$ cat config.mk
export PLATFORM = ihp-sg13g2
export DESIGN_NAME = shift_rx
export DESIGN_NICKNAME = d
export VERILOG_FILES = /design/src/rtl/shift_pkg.sv /design/src/rtl/rx_bit_counter.sv /design/src/rtl/shift_rx.sv
export SDC_FILE = /design/constraint.sdc
export NUM_CORES = 1
export LEC_CHECK = 0
export BUFFER_PORTS_ARGS = -buffer_cell sg13g2_buf_2
export CAP_MARGIN = 20
export CORE_AREA = 18 18 81 84
export CTS_BUF_LIST = sg13g2_buf_16
export DETAILED_ROUTE_END_ITERATION = 10
export DIE_AREA = 0 0 99 102
export HOLD_SLACK_MARGIN = 0.08
export PLACE_DENSITY_LB_ADDON = 0.15
export SYNTH_ARGS = -nofsm -noshare
export SYNTH_HDL_FRONTEND = slang
export SYNTH_HIERARCHICAL = 1
export SYNTH_SLANG_ARGS = --single-unit
$ cat constraint.sdc
create_clock -name clk -period 2.7 [get_ports clk]
set_clock_uncertainty 0.2 [all_clocks]
set_input_delay 0.135 -clock clk [delete_from_list [all_inputs] [get_ports clk]]
set_output_delay 0.135 -clock clk [all_outputs]
set_load 0.05 [all_outputs]
$ cat src/rtl/shift_pkg.sv
// shift_pkg: constants and state type shared by the shift_rx deserializer.
`default_nettype none

package shift_pkg;

  localparam int DEFAULT_WIDTH = 8;

  typedef enum logic {
    DATA = 1'b0,
    PAR  = 1'b1
  } rx_state_t;

  // Required XOR of data bits plus parity bit (0 = even parity).
  localparam logic PARITY_EVEN = 1'b0;

endpackage

`default_nettype wire

$ cat src/rtl/rx_bit_counter.sv
// rx_bit_counter: modulo counter with enable, synchronous clear and terminal-count flag.
`default_nettype none

module rx_bit_counter #(
  parameter int MODULUS = 8,
  parameter int CW      = (MODULUS > 1) ? $clog2(MODULUS) : 1
) (
  input  logic clk,
  input  logic areset_n,
  input  logic en,
  input  logic clr,
  output logic tc
);

  logic [CW-1:0] count;

  assign tc = (count == CW'(MODULUS - 1));

  // A clear that coincides with an enable counts that bit as the first one.
  always_ff @(posedge clk or negedge areset_n) begin
    if (!areset_n) begin
      count <= '0;
    end else if (clr) begin
      count <= en ? CW'(1) : '0;
    end else if (en) begin
      count <= tc ? '0 : count + 1'b1;
    end
  end

endmodule

`default_nettype wire

$ cat src/rtl/shift_rx.sv
// shift_rx: LSB-first serial-to-parallel receiver with valid/ready output and overrun flag.
// Optional even-parity frame check enabled by defining SHIFT_RX_PARITY_EN.
`default_nettype none

module shift_rx
  import shift_pkg::*;
#(
  parameter int WIDTH = DEFAULT_WIDTH
) (
  input  logic             clk,
  input  logic             areset_n,
  input  logic             sin,
  input  logic             sin_valid,
  input  logic             sync,
  output logic [WIDTH-1:0] q,
  output logic             q_valid,
  input  logic             q_ready,
  output logic             overrun,
  input  logic             ovr_clr,
  output logic             par_err
);

  rx_state_t        state;
  logic [WIDTH-1:0] shreg;
  logic [WIDTH-1:0] shifted;
  logic [WIDTH-1:0] word;
  logic             take;
  logic             tc;
  logic             complete;
  logic             pfail;

  // Data bits are only shifted in DATA; a sync restarts a word even from PAR.
  assign take    = sin_valid & ((state == DATA) | sync);
  assign shifted = {sin, shreg[WIDTH-1:1]};

  rx_bit_counter #(
    .MODULUS(WIDTH)
  ) u_bit_counter (
    .clk     (clk),
    .areset_n(areset_n),
    .en      (take),
    .clr     (sync),
    .tc      (tc)
  );

  always_comb begin
    complete = 1'b0;
    pfail    = 1'b0;
    word     = shifted;
`ifdef SHIFT_RX_PARITY_EN
    if (sin_valid && !sync && state == PAR) begin
      word = shreg;
      if (((^shreg) ^ sin) == PARITY_EVEN) complete = 1'b1;
      else                                 pfail    = 1'b1;
    end
`else
    complete = sin_valid & ~sync & tc;
`endif
  end

  always_ff @(posedge clk or negedge areset_n) begin
    if (!areset_n) begin
      state   <= DATA;
      shreg   <= '0;
      q       <= '0;
      q_valid <= 1'b0;
      overrun <= 1'b0;
      par_err <= 1'b0;
    end else begin
      if (take) shreg <= shifted;

      if (sync) begin
        state <= DATA;
`ifdef SHIFT_RX_PARITY_EN
      end else if (state == DATA && sin_valid && tc) begin
        state <= PAR;
      end else if (state == PAR && sin_valid) begin
        state <= DATA;
`endif
      end

      par_err <= pfail;

      if (complete) begin
        if (!q_valid || q_ready) begin
          q       <= word;
          q_valid <= 1'b1;
        end
      end else if (q_valid && q_ready) begin
        q_valid <= 1'b0;
      end

      // A dropped word takes priority over a clear on the same edge.
      if (complete && q_valid && !q_ready) overrun <= 1'b1;
      else if (ovr_clr)                    overrun <= 1'b0;
    end
  end

endmodule

`default_nettype wire

# ---- After elaboration in Yosys (flattened, before gate mapping)
# Cells that the tools add are included.
dict set report totals {
  rom_bits 0
  input_bits 7
  n_memories 0
  out_inout_bits 11
  regBits 21
  wordCells 31
  latchBits 0
  mem_bits_rw 0
}
dict set report op_classes {
  n_bitwise 3
  shift 0
  multipliers 0
  n_eq_ne 2
  n_lt_le_gt_ge 0
  n_div 0
  mux 9
  n_reduce_logical 11
  add_sub_neg 1
}
# op count
set ops {}
lappend ops {{3-bit 2-to-1 mux} 3}
lappend ops {{1-bit 2-to-1 mux} 6}
lappend ops {{2-bit nonzero test} 3}
lappend ops {{2-bit AND reduction} 2}
lappend ops {{3-bit by 1-bit adder with 3-bit output (second input constant)} 1}
lappend ops {{3-bit equality test (second input constant)} 1}
lappend ops {{1-bit logical AND} 3}
lappend ops {{1-bit AND} 2}
lappend ops {{1-bit zero test} 2}
lappend ops {{2-bit by 1-bit != test with 1-bit output (second input constant)} 1}
lappend ops {{1-bit logical OR} 1}
lappend ops {{1-bit NOT} 1}

# ---- Logic depth before layout (Yosys ltp)
# Gate-level depths: netlist (run 1).
dict set report logic_depth {
  word_depth 6
  depth_mapped 5
  mapped_depth_nobuf 4
}

# ---- By module
# The synthesis (run 1) kept the hierarchy.
# mod cells_each instances area_per_inst_um2 seq_area_each_um2
set modules_own_cells {}
lappend modules_own_cells {shift_rx 42 1 1261.0 832.8}
lappend modules_own_cells {rx_bit_counter 12 1 243.1 147.0}

# ---- Worst setup path before layout (run 1)
# No wires, ideal clock.
dict set report synth_path {
  kind {register -> register}
  startpoint {reg u_bit_counter.count[1]}
  endpoint {reg q[0]}
  t_required_ns 2.377
  period_less_slack_ns 1.074
  path_buffers 1
  setup_time_ns 0.123
  setup_slack_ns 1.626
  arrival_time_ns 0.751
  path_stages_with_launch 6
  path_cell_list {dfrbpq_1 and3_1 nand3b_1 nor2b_2 buf_8 mux2_1}
}
dict set report synth_between {
  elab_chain_cells 3
}
# item line
set synth_rtl {}
lappend synth_rtl {{start: declaration} rx_bit_counter.sv:15} ;# logic [CW-1:0] count;
lappend synth_rtl {{start signal: assignment} rx_bit_counter.sv:24} ;# count <= en ? CW'(1) : '0;
lappend synth_rtl {{start signal: assignment} rx_bit_counter.sv:26} ;# count <= tc ? '0 : count + 1'b1;
lappend synth_rtl {{3-bit equality test} rx_bit_counter.sv:17} ;# assign tc = (count == CW'(MODULUS - 1));
lappend synth_rtl {{net tc} shift_rx.sv:28} ;# logic tc;
lappend synth_rtl {{1-bit AND} shift_rx.sv:57} ;# complete = sin_valid & ~sync & tc;
lappend synth_rtl {{2-bit AND reduction (no line)} -}
lappend synth_rtl {{end signal: assignment} shift_rx.sv:86} ;# q <= word;
lappend synth_rtl {{end: declaration} shift_rx.sv:15} ;# output logic [WIDTH-1:0] q,
# The timed path passes the listed nets, and every way through them passes these cells.
# A chain may end at the register's enable or synchronous reset.

# ---- Worst setup path after layout (run 1)
dict set report layout_path {
  startpoint {in sync}
  endpoint {reg overrun}
}
dict set report layout_between {
  elab_chain_cells 6
  word_cells_on_any_way 7
  cone_classes {1 x mux; 3 x bitwise; 3 x reduce/logical}
}
# item line
set layout_rtl {}
lappend layout_rtl {{start: declaration} shift_rx.sv:14} ;# input logic sync,
lappend layout_rtl {{1-bit NOT (*)} shift_rx.sv:57}
lappend layout_rtl {{1-bit AND (*) (2 in a row)} shift_rx.sv:57}
lappend layout_rtl {{1-bit logical AND (*) (2 in a row)} shift_rx.sv:94} ;# if (complete && q_valid && !q_ready) overrun <= 1'b1;
lappend layout_rtl {{1-bit 2-to-1 mux or 2-bit nonzero test (tied branches)} -}
lappend layout_rtl {{end signal: assignment} shift_rx.sv:67} ;# overrun <= 1'b0;
lappend layout_rtl {{end signal: assignment} shift_rx.sv:94}
lappend layout_rtl {{end signal: assignment} shift_rx.sv:95} ;# else if (ovr_clr) overrun <= 1'b0;
lappend layout_rtl {{end: declaration} shift_rx.sv:18} ;# output logic overrun,
# Mark *: on every way between the ends. The rest lies on a longest branch, timed or not.

==> results of run 1 <==
[critical path: cells and delay by family]
| family | cells | cell delay (ns) |
|---|---|---|
| AO/OA/AOI/OAI | 1 | 0.11 |
| buffers and inverters | 3 | 0.83 |
| AND/OR/NAND/NOR | 1 | 0.16 |
[through the flow]
step                power (uW)  hold slack, ns
CTS                      886.6         0.08199
global placement         519.8         0.08117
global route             903.6         0.09120
finish                   877.9         0.07888
floorplan                503.3       -0.009147
detailed placement       520.7         0.08162
[power by group through the flow]
stage | logic (uW) | clock network, uW | registers, uW
2_1_floorplan | 32.7 | 0 | 471
3_3_place_gp | 54.4 | 0 | 465
3_5_place_dp | 55.0 | 0 | 466
4_1_cts | 59.8 | 364 | 463
5_1_grt | 63.2 | 374 | 466
6_report | 58.7 | 357 | 462
[sequential cells by signal, summed over array words and instances (netlist names)]
signal	cells
shreg	7
overrun	1
u_bit_counter/count	3
q	8
q_valid	1
[layout make-up]
class	instances	area share (%)
flip-flops and latches	20	50.85
tie cells	1	0.3766
repair buffers	26	14.12
multi-input cells	30	22.88
clock buffers	5	11.77
[cell families after synthesis]
logic type,Yosys count
AOI/OAI and AO/OA,1
xor gates and xnor gates,3
buffers and inverters,3
DFF,20
muxes,15
other,1
and+or+nand+nor,11
[worst max-delay path by stage]
stage	startpoint	slack, ns	to
after floorplan	u_bit_counter/count[1]$_DFFE_PN0P_	1.63	q[0]$_DFFE_PN0P_
after global placement	u_bit_counter/count[2]$_DFFE_PN0P_	1.47	q[5]$_DFFE_PN0P_
after detailed placement	u_bit_counter/count[1]$_DFFE_PN0P_	1.45	q[5]$_DFFE_PN0P_
after CTS	sync	1.28	overrun$_DFFE_PN0P_
after global routing	sync	1.21	overrun$_DFFE_PN0P_
final	sync	1.28	overrun$_DFFE_PN0P_
[metal layers]
metal   part of all wire (%)  wire length (um)  vias up
Metal2                    54              1105      196
Metal4                     0                 0        0
Metal3                    45               922        0
Metal1                     -                 -      259
Metal5                     0                 0        -
[placed cells by master, fill, tap and decap left out, types with 2 or more instances in the layout]
cell type,netlist,layout
nand2_1,2,2
mux2_2,7,7
dlygate4sd3_1,0,6
buf_1,1,4
buf_2,0,16
mux2_1,8,8
xor2_1,2,2
nor2_1,2,2
nand2b_1,3,3
buf_16,1,5
dfrbpq_1,20,20
==> flow_metrics.py, run 1 <==
metrics = {
    "timing": {
        "setup_viol_count_final": 0,
        "final_hold_viol_count": 0,
        "fmax_mhz": 705.1,
        "tightestPinTransition_ns": 0.2373,
        "finalCritPeriodShare_pct": 52.53,
        "grt_setup_unrepaired": "false",
        "slew_headroom_pct": 90.54,
        "min_period_ns": 1.418,
        "drv_fanout": 0,
        "maxSlewViolCount": 0,
        "setup_ws_ns": 1.282,
        "fin_tns_setup_ns": 0,
    },
    "worst_setup_path": {
        "regToRegStartpoint": "u_bit_counter/count[1]$_DFFE_PN0P_",
        "timing_worst_setup_path_type": "in -> reg",
        "worstPathArrival_ns": 1.23,
        "r2r_end": "overrun$_DFFE_PN0P_",
        "cp.required_ns": 2.51,
        "reg2reg_slack_ns": 1.43,
        "cp_common_cell": "dlygate4sd3_1",
        "worstPathCellList": "dlygate4sd3_1, buf_2, nand3b_1, o21ai_1, dlygate4sd3_1",
        "worst-path-max-fanout": 4,
        "cp-end-kind": "flop",
        "crit_path_top_delay_cell": "dlygate4sd3_1",
        "start_kind": "input pin",
        "max_stage_delay_ns": 0.38,
        "reg2reg_depth": 4,
    },
    "hold_path": {
        "worstHoldPathCells": 2,
        "min_from": "sin_valid",
        "hold_end": "shreg[6]$_DFFE_PN0P_",
        "hp-class": "in -> reg",
    },
    "logic_synthesis": {
        "synth_comb_area_leader": "multiplexers",
        "synth-xor-area-share_pct": 2.895,
        "synth_top_area_share_pct": 65.14,
        "ys_seq_area_share_pct": 65.14,
        "syn_area_sq_um": 1504,
        "synth_area_leader_cell": "dfrbpq_1",
        "ys_warn_count": 4,
        "yosys-top-cells-count": "dfrbpq_1 (20), mux2_1 (8), mux2_2 (7), nand2b_1 (3)",
        "synth-compound-area-share_pct": 0.6031,
        "yosys-top-cells-area": "dfrbpq_1 (65%), mux2_1 (9.7%), mux2_2 (9.3%)",
        "ys_ff_latch": 20,
        "synth-main-ff-cell": "dfrbpq_1",
        "synth.most_common_cell": "dfrbpq_1",
        "syn_inst": 54,
        "syn_nets": 61,
        "synth-simple-area-share_pct": 6.876,
        "synthMuxAreaShare_pct": 18.94,
        "syn_avg_cell_area_sq_um": 27.85,
        "yosysUniqueCellTypes": 17,
    },
    "layout": {
        "syn2layout_area_growth_pct": 28.11,
        "drive_above_1_share_pct": 35.37,
        "layout.nets": 91,
        "final_area_sq_um": 1927,
        "fin_cells": 82,
        "diodes": 0,
        "multi_input_area_sq_um": 440.9,
        "regArea_sq_um": 979.8,
        "fin_util_pct": 48.05,
        "n_fill_cell": 221,
    },
    "power": {
        "pwr-share-comb_pct": 6.7,
        "intPower_uw": 750.3,
        "leakage_uw": 0.1465,
        "p_sw_share_pct": 14.52,
        "p_switching_uw": 127.5,
        "powerDensity_nw_per_um2": 455.6,
        "seqPwrFrac_pct": 52.6,
        "worst_ir_drop_vdd_uv": 6884,
        "power_frac_clock_pct": 40.7,
    },
    "clocking": {
        "clockBufferDepth": 2,
        "root_buffer": "buf_16",
        "cts_sinks": 20,
        "htreeDepth": 2,
        "cts-buffers-inserted": 5,
        "cts_resized": 0,
        "cts_tree": "built",
        "clk_latency_ns": 0.13,
        "ctsHoldBuffers": 6,
        "cts_setup_buffers": 0,
        "clkTransAtPathRegs_ns": 0.02,
    },
    "detailed_routing": {
        "post_drt_via_cell_ratio": 5.549,
        "vias": 455,
        "first_pass_iters": 2,
        "ant_nets": 0,
        "wl_per_cell_um": 24.73,
        "dr.first_iter.drc_count": 24,
        "wl_um": 2028,
        "drcViolationCount": 0,
    },
    "grt": {
        "grt_util_metal3_pct": 5.388,
        "grt_overflow": 0,
        "grt_pass1_vias": 514,
        "grt_start_max_net_pins": 9,
        "grt-busiest-layer": "Metal2",
        "track_usage_pct": 3.191,
        "antenna_found_initial": 0,
        "grt_util_metal4_pct": 0,
        "use_metal2_pct": 7.569,
        "grt_pass1_wl_um": 3297,
    },
    "placement": {
        "placed_area_sq_um": 1602,
        "dp_hpwl_um": 1537,
        "gp_congestion": 0.4579,
        "port_buffers": 16,
        "place_ws_ns": 1.449,
        "dp_cells": 71,
    },
    "floorplan": {
        "die_w_um": 99,
        "num_rows": 17,
        "ios": 18,
        "initial_core_util_pct": 37.51,
        "n_tap_cell": 0,
        "die_area_sq_um": 10100,
        "fp.dieH_um": 102,
        "fp.coreArea_sq_um": 4010,
    },
    "run_status": {
        "status": "complete, no violations",
    },
    "job": {
        "drv_cap": 0,
    },
}
Note: power is estimated with default switching activity, not from simulation.
==> run 2: changes to the inputs <==
--- a/config.mk
+++ b/config.mk
@@ -5,6 +5,7 @@
 export SDC_FILE = /design/constraint.sdc
 export NUM_CORES = 1
 export LEC_CHECK = 0
+export ABC_AREA = 1
 export BUFFER_PORTS_ARGS = -buffer_cell sg13g2_buf_2
 export CAP_MARGIN = 20
 export CORE_AREA = 18 18 81 84
==> constraint.sdc (replaced) <==
create_clock -name clk -period 1.3 [get_ports clk]
set_clock_uncertainty 0.2 [all_clocks]
set_input_delay 0.065 -clock clk [delete_from_list [all_inputs] [get_ports clk]]
set_output_delay 0.065 -clock clk [all_outputs]
set_load 0.05 [all_outputs]
==> run 2 against run 1 <==
Synthesized area grew 5.5%. Combinational power grew 96%. Die area is the same. Non-clock buffer count grew 1. Flip-flop and latch count is the same. Routed wire length grew 14%. Count of clock-buffer cells in the layout is the same. Clock power grew 110%. Via count grew 25%.
==> flow_metrics.py, run 2 <==
metrics = {
    "layout": {
        "layout.nets": 116,
        "drive_above_1_share_pct": 24.30,
        "fin_cells": 107,
        "largest_reg_flops": 8,
        "reg.largest.list": "q: 8 flops, shreg: 7 flops, u_bit_counter/count: 3 flops",
        "regMostFlops": "q",
        "layout_commonest_cell": "nand2_1",
        "diodes": 0,
        "fin_util_pct": 49.91,
        "syn2layout_area_growth_pct": 26.06,
        "layout_common_cells": "nand2_1 (21), dfrbpq_1 (20), buf_2 (16)",
    },
    "clocking": {
        "clkTransAtPathRegs_ns": 0.02,
        "cts_tree": "built",
        "cts_sinks": 20,
        "cts_resized": 0,
        "clk_latency_ns": 0.13,
        "htreeDepth": 2,
        "clockBufferDepth": 2,
        "root_buffer": "buf_16",
        "cts_setup_buffers": 0,
        "cts-buffers-inserted": 5,
    },
    "logic_synthesis": {
        "yosys-top-cells-area": "dfrbpq_1 (62%), nand2_1 (9.6%), mux2_1 (8.0%)",
        "synth.most_common_cell": "nand2_1",
        "yosysUniqueCellTypes": 18,
        "syn_avg_cell_area_sq_um": 20.10,
        "syn_area_sq_um": 1588,
        "synth_area_leader_cell": "dfrbpq_1",
        "syn_nets": 86,
        "ys_seq_area_share_pct": 61.71,
        "syn_inst": 79,
        "ys_ff_latch": 20,
        "synth_top_area_share_pct": 61.71,
        "synth-main-ff-cell": "dfrbpq_1",
        "ys_warn_count": 4,
        "yosys-top-cells-count": "nand2_1 (21), dfrbpq_1 (20), nand3_1 (9), mux2_1 (7), inv_1 (4)",
    },
    "timing": {
        "tightestPinTransition_ns": 0.2287,
        "drv_fanout": 0,
        "maxSlewViolCount": 0,
        "final_hold_viol_count": 0,
        "slew_headroom_pct": 90.88,
        "grt_setup_unrepaired": "false",
        "finalCritPeriodShare_pct": 90.72,
        "setup_viol_count_final": 0,
        "fmax_mhz": 847.9,
        "fin_tns_setup_ns": 0,
        "min_period_ns": 1.179,
    },
    "detailed_routing": {
        "wl_per_cell_um": 21.62,
        "drcViolationCount": 0,
        "dr.first_iter.drc_count": 48,
        "vias": 571,
        "first_pass_iters": 3,
        "ant_nets": 0,
        "wl_um": 2313,
        "post_drt_via_cell_ratio": 5.336,
    },
    "worst_setup_path": {
        "worstPathCellList": "dlygate4sd3_1, buf_2, nand2_2, nor2b_2, buf_1, nand3_1, nand2_1",
        "crit_path_top_delay_cell": "dlygate4sd3_1",
        "max_stage_delay_ns": 0.34,
        "cp-end-kind": "flop",
        "worstPathArrival_ns": 0.99,
        "timing_worst_setup_path_type": "in -> reg",
        "worst-path-max-fanout": 8,
        "start_kind": "input pin",
        "cp.required_ns": 1.11,
    },
    "power": {
        "powerDensity_nw_per_um2": 911.5,
        "p_switching_uw": 278.7,
        "intPower_uw": 1545,
        "leakage_uw": 0.1406,
        "seqPwrFrac_pct": 52.7,
        "pwr-share-comb_pct": 6.3,
        "worst_ir_drop_vdd_uv": 3384,
        "p_sw_share_pct": 15.28,
        "power_frac_clock_pct": 41.0,
    },
    "grt": {
        "grt_start_max_net_pins": 9,
        "antenna_found_initial": 0,
        "grt_overflow": 0,
        "track_usage_pct": 3.598,
        "grt_pass1_vias": 637,
        "grt_pass1_wl_um": 3787,
    },
    "hold_path": {
        "hp-class": "reg -> reg",
    },
    "floorplan": {
        "initial_core_util_pct": 39.59,
        "fp.coreArea_sq_um": 4010,
        "n_tap_cell": 0,
        "die_area_sq_um": 10100,
        "ios": 18,
        "die_w_um": 99,
        "num_rows": 17,
        "fp.dieH_um": 102,
    },
    "placement": {
        "gp_congestion": 0.4685,
        "port_buffers": 16,
        "dp_cells": 97,
        "dp_hpwl_um": 1783,
    },
    "job": {
        "drv_cap": 0,
    },
    "run_status": {
        "status": "complete, no violations",
    },
}
## run 2: power groups by stage
stage / sequential (uW) / combinational [uW] / clock [uW]
after floorplan: 980 / 57.8 / 0
after global placement: 968 / 106 / 0
after detailed placement: 968 / 108 / 0
after CTS: 963 / 118 / 763
after global routing: 969 / 126 / 784
final: 961 / 115 / 747
## run 2: worst max-delay path: cells and delay by family
| kind | cells | cell delay (ns) |
|---|---|---|
| buffers and inverters | 3 | 0.64 |
| AND/OR/NAND/NOR | 4 | 0.28 |
## run 2: per-stage QoR
step / power, uW / hold slack [ns] / instance area [sq um] / worst slack [ns]
final: 1824 / 0.07869 / 2001 / 0.1206
after global routing: 1879 / 0.1063 / 2001 / 0.004824
after detailed placement: 1076 / 0.01002 / 1693 / 0.1693
after floorplan: 1038 / -0.07628 / 1588 / 0.2751
after global placement: 1074 / 0.007687 / 1693 / 0.1750
after CTS: 1843 / 0.08378 / 2001 / 0.1203
## run 2: layer usage
layer | wire, um | track usage, % | vias to the layer above
Metal2 | 1178 | 8.416 | 245
Metal4 | 0 | 0 | 0
Metal3 | 1134 | 6.169 | 0
Metal5 | 0 | 0 | -
Metal1 | - | - | 326
## run 2: cell families after synthesis
group / after synthesis / synth area share, %
mux: 7 / 8.000
other cells: 1 / 0.4571
xor+xnor: 1 / 0.9143
flops: 20 / 61.71
compound gates: 2 / 1.143
buf+inv: 8 / 6.629
simple gates: 40 / 21.14
## run 2: timing repair
action | CTS | global route
hold buffers | 5 | 0
endpoints found under the hold margin | 17 | 0
endpoints found under the setup margin | 0 | 0
## run 2: final timing paths
path | slack, ns | from | depth (start not counted) | endpoint
worst max register to register | 0.17 | u_bit_counter/count[0]$_DFFE_PN0P_ | 7 | q[7]$_DFFE_PN0P_
worst max-delay path | 0.12 | sin_valid | 7 | q[7]$_DFFE_PN0P_
worst min-delay path | 0.08 | q[0]$_DFFE_PN0P_ | 2 | q[0]$_DFFE_PN0P_
max in group asynchronous | 0.28 | areset_n | 3 | shreg[7]$_DFFE_PN0P_
min in group asynchronous | 0.33 | areset_n | 2 | q[2]$_DFFE_PN0P_
worst min register to register | 0.08 | q[0]$_DFFE_PN0P_ | 2 | q[0]$_DFFE_PN0P_
## run 2: final cells by class
class	instances	area, sq um
fillers	228	2009
flip-flops and latches	20	979.8
multi-input cells	50	495.3
repair buffers	27	270.3
clock buffers	5	226.8
inverters	4	21.77
tie cells	1	7.258
==> run 3: changes to the inputs <==
--- a/config.mk
+++ b/config.mk
@@ -8,10 +8,9 @@
 export ABC_AREA = 1
 export BUFFER_PORTS_ARGS = -buffer_cell sg13g2_buf_2
 export CAP_MARGIN = 20
-export CORE_AREA = 18 18 81 84
+export CORE_UTILIZATION = 40
 export CTS_BUF_LIST = sg13g2_buf_16
 export DETAILED_ROUTE_END_ITERATION = 10
-export DIE_AREA = 0 0 99 102
 export HOLD_SLACK_MARGIN = 0.08
 export PLACE_DENSITY_LB_ADDON = 0.15
 export SYNTH_ARGS = -nofsm -noshare
==> run 3 against run 2 <==
Highest routed layer unchanged. Flip-flop and latch count is the same. Worst hold slack gained 0.0034 ns. Core utilization grew 3.7 points. Worst setup slack lost 0.041 ns. Clock power is essentially flat.
==> flow_metrics.py, run 3 (synthesis results as in run 2) <==
metrics = {
    "floorplan": {
        "die_w_um": 98,
        "num_rows": 16,
        "initial_core_util_pct": 42.07,
        "fp.coreArea_sq_um": 3774,
        "die_area_sq_um": 9604,
        "fp.dieH_um": 98,
        "n_tap_cell": 0,
        "ios": 18,
    },
    "worst_setup_path": {
        "worst-path-max-fanout": 6,
        "reg2reg_depth": 7,
        "crit_path_top_delay_cell": "dlygate4sd3_1",
        "worstPathCellList": "dlygate4sd3_1, buf_2, nand2b_1, buf_1, buf_1, nand2b_1, o21ai_1",
        "crit_family": "buffers and inverters",
        "start_kind": "input pin",
        "r2r_end": "q[2]$_DFFE_PN0P_",
        "path_buf_inv": 4,
        "regToRegStartpoint": "u_bit_counter/count[0]$_DFFE_PN0P_",
        "worstPathArrival_ns": 1.03,
        "cp.required_ns": 1.11,
        "timing_worst_setup_path_type": "in -> reg",
        "max_stage_delay_ns": 0.36,
        "reg2reg_slack_ns": 0.15,
        "cp-end-kind": "flop",
    },
    "hold_path": {
        "worstHoldPathCells": 2,
        "min_from": "q[6]$_DFFE_PN0P_",
        "hold_end": "q[6]$_DFFE_PN0P_",
        "hp-class": "reg -> reg",
    },
    "detailed_routing": {
        "ant_nets": 0,
        "dr.first_iter.drc_count": 10,
        "wl_metal3_um": 1085,
        "drcViolationCount": 0,
        "route.metal4.wl_um": 0,
        "first_pass_iters": 3,
        "wl_um": 2374,
        "wl_per_cell_um": 21.78,
        "post_drt_via_cell_ratio": 5.266,
        "vias": 574,
        "wl_metal2_um": 1288,
    },
    "placement": {
        "placed_area_sq_um": 1700,
        "gp_congestion": 0.4680,
        "place_ws_ns": 0.1552,
        "port_buffers": 16,
        "dp_hpwl_um": 1834,
    },
    "layout": {
        "layout_common_cells": "nand2_1 (21), dfrbpq_1 (20), buf_2 (16)",
        "regMostFlops": "q",
        "drive_above_1_share_pct": 23.85,
        "diodes": 0,
        "n_fill_cell": 216,
        "syn2layout_area_growth_pct": 27.54,
        "largest_reg_flops": 8,
        "final_area_sq_um": 2025,
        "layout_commonest_cell": "nand2_1",
        "regArea_sq_um": 979.8,
        "reg.largest.list": "q: 8 flops, shreg: 7 flops, u_bit_counter/count: 3 flops",
        "layout.nets": 118,
        "fin_util_pct": 53.65,
        "multi_input_area_sq_um": 495.3,
    },
    "power": {
        "powerDensity_nw_per_um2": 901.4,
        "power_uw": 1825,
        "leakage_uw": 0.1241,
        "worst_ir_drop_vdd_uv": 3159,
    },
    "clocking": {
        "cts_sinks": 20,
        "clockBufferDepth": 2,
        "cts_tree": "built",
        "cts-buffers-inserted": 5,
        "clk_latency_ns": 0.13,
        "root_buffer": "buf_16",
        "cts_setup_buffers": 0,
        "clkTransAtPathRegs_ns": 0.02,
        "htreeDepth": 2,
    },
    "timing": {
        "tightestPinTransition_ns": 0.2102,
        "fin_tns_setup_ns": 0,
        "finalCritPeriodShare_pct": 93.88,
        "maxSlewViolCount": 0,
        "grt_setup_unrepaired": "false",
        "setup_viol_count_final": 0,
        "drv_fanout": 0,
        "min_period_ns": 1.220,
        "final_hold_viol_count": 0,
        "fmax_mhz": 819.4,
        "slew_headroom_pct": 91.62,
        "setup_ws_ns": 0.07962,
    },
    "grt": {
        "grt_pass1_vias": 652,
        "grt_overflow": 0,
        "grt_pass1_wl_um": 3952,
        "grt_start_max_net_pins": 9,
        "track_usage_pct": 4.048,
        "antenna_found_initial": 0,
    },
    "run_status": {
        "status": "complete, no violations",
    },
    "job": {
        "drv_cap": 0,
    },
}
[run 3: how the worst max path moves through the flow]
stage / slack (ns) / cells after the start / to / from
finish: 0.08 / 7 / overrun$_DFFE_PN0P_ / q_ready
global route: 0.03 / 7 / overrun$_DFFE_PN0P_ / q_ready
CTS: 0.02 / 5 / u_bit_counter/count[1]$_DFFE_PN0P_ / sin_valid
detailed placement: 0.16 / 7 / q[2]$_DFFE_PN0P_ / u_bit_counter/count[0]$_DFFE_PN0P_
global placement: 0.19 / 7 / q[3]$_DFFE_PN0P_ / u_bit_counter/count[0]$_DFFE_PN0P_
floorplan: 0.28 / 4 / overrun$_DFFE_PN0P_ / q_valid$_DFFE_PN0P_
[run 3: metrics by stage]
step | hold slack [ns] | std cells
after global placement | 0.004783 | 98
after global routing | 0.09843 | 109
after detailed placement | 0.01501 | 98
after floorplan | -0.07628 | 79
after CTS | 0.08655 | 110
final | 0.08210 | 109
[run 3: area by class of cell]
type	instances	area share, %
repair buffers	29	14.52
multi-input cells	50	24.46
tie cells	1	0.3584
flip-flops and latches	20	48.39
inverters	4	1.075
clock buffers	5	11.20
[run 3: worst register-to-register path, delay by kind of cell, from the launching register on]
kind,cells,stage delay [ns]
AND/OR/NAND/NOR,6,0.46
flip-flops,1,0.21
buffers and inverters,1,0.16
[run 3: timing repair]
item,in CTS,in global routing
resized for setup,0,0
endpoints found under the setup margin,0,1
hold endpoints to repair,15,0
hold buffers,7,0
[run 3: per-layer routing]
metal / share of wire (%) / vias up / GRT usage (%)
Metal5: 0 / - / 0
Metal4: 0 / 0 / 0
Metal3: 46 / 0 / 6.460
Metal2: 54 / 246 / 10.21
Metal1: - / 328 / -
[run 3: power breakdown]
part           internal, uW  switching (uW)
combinational          59.7            56.8
sequential              929            32.1
clock                   559             189
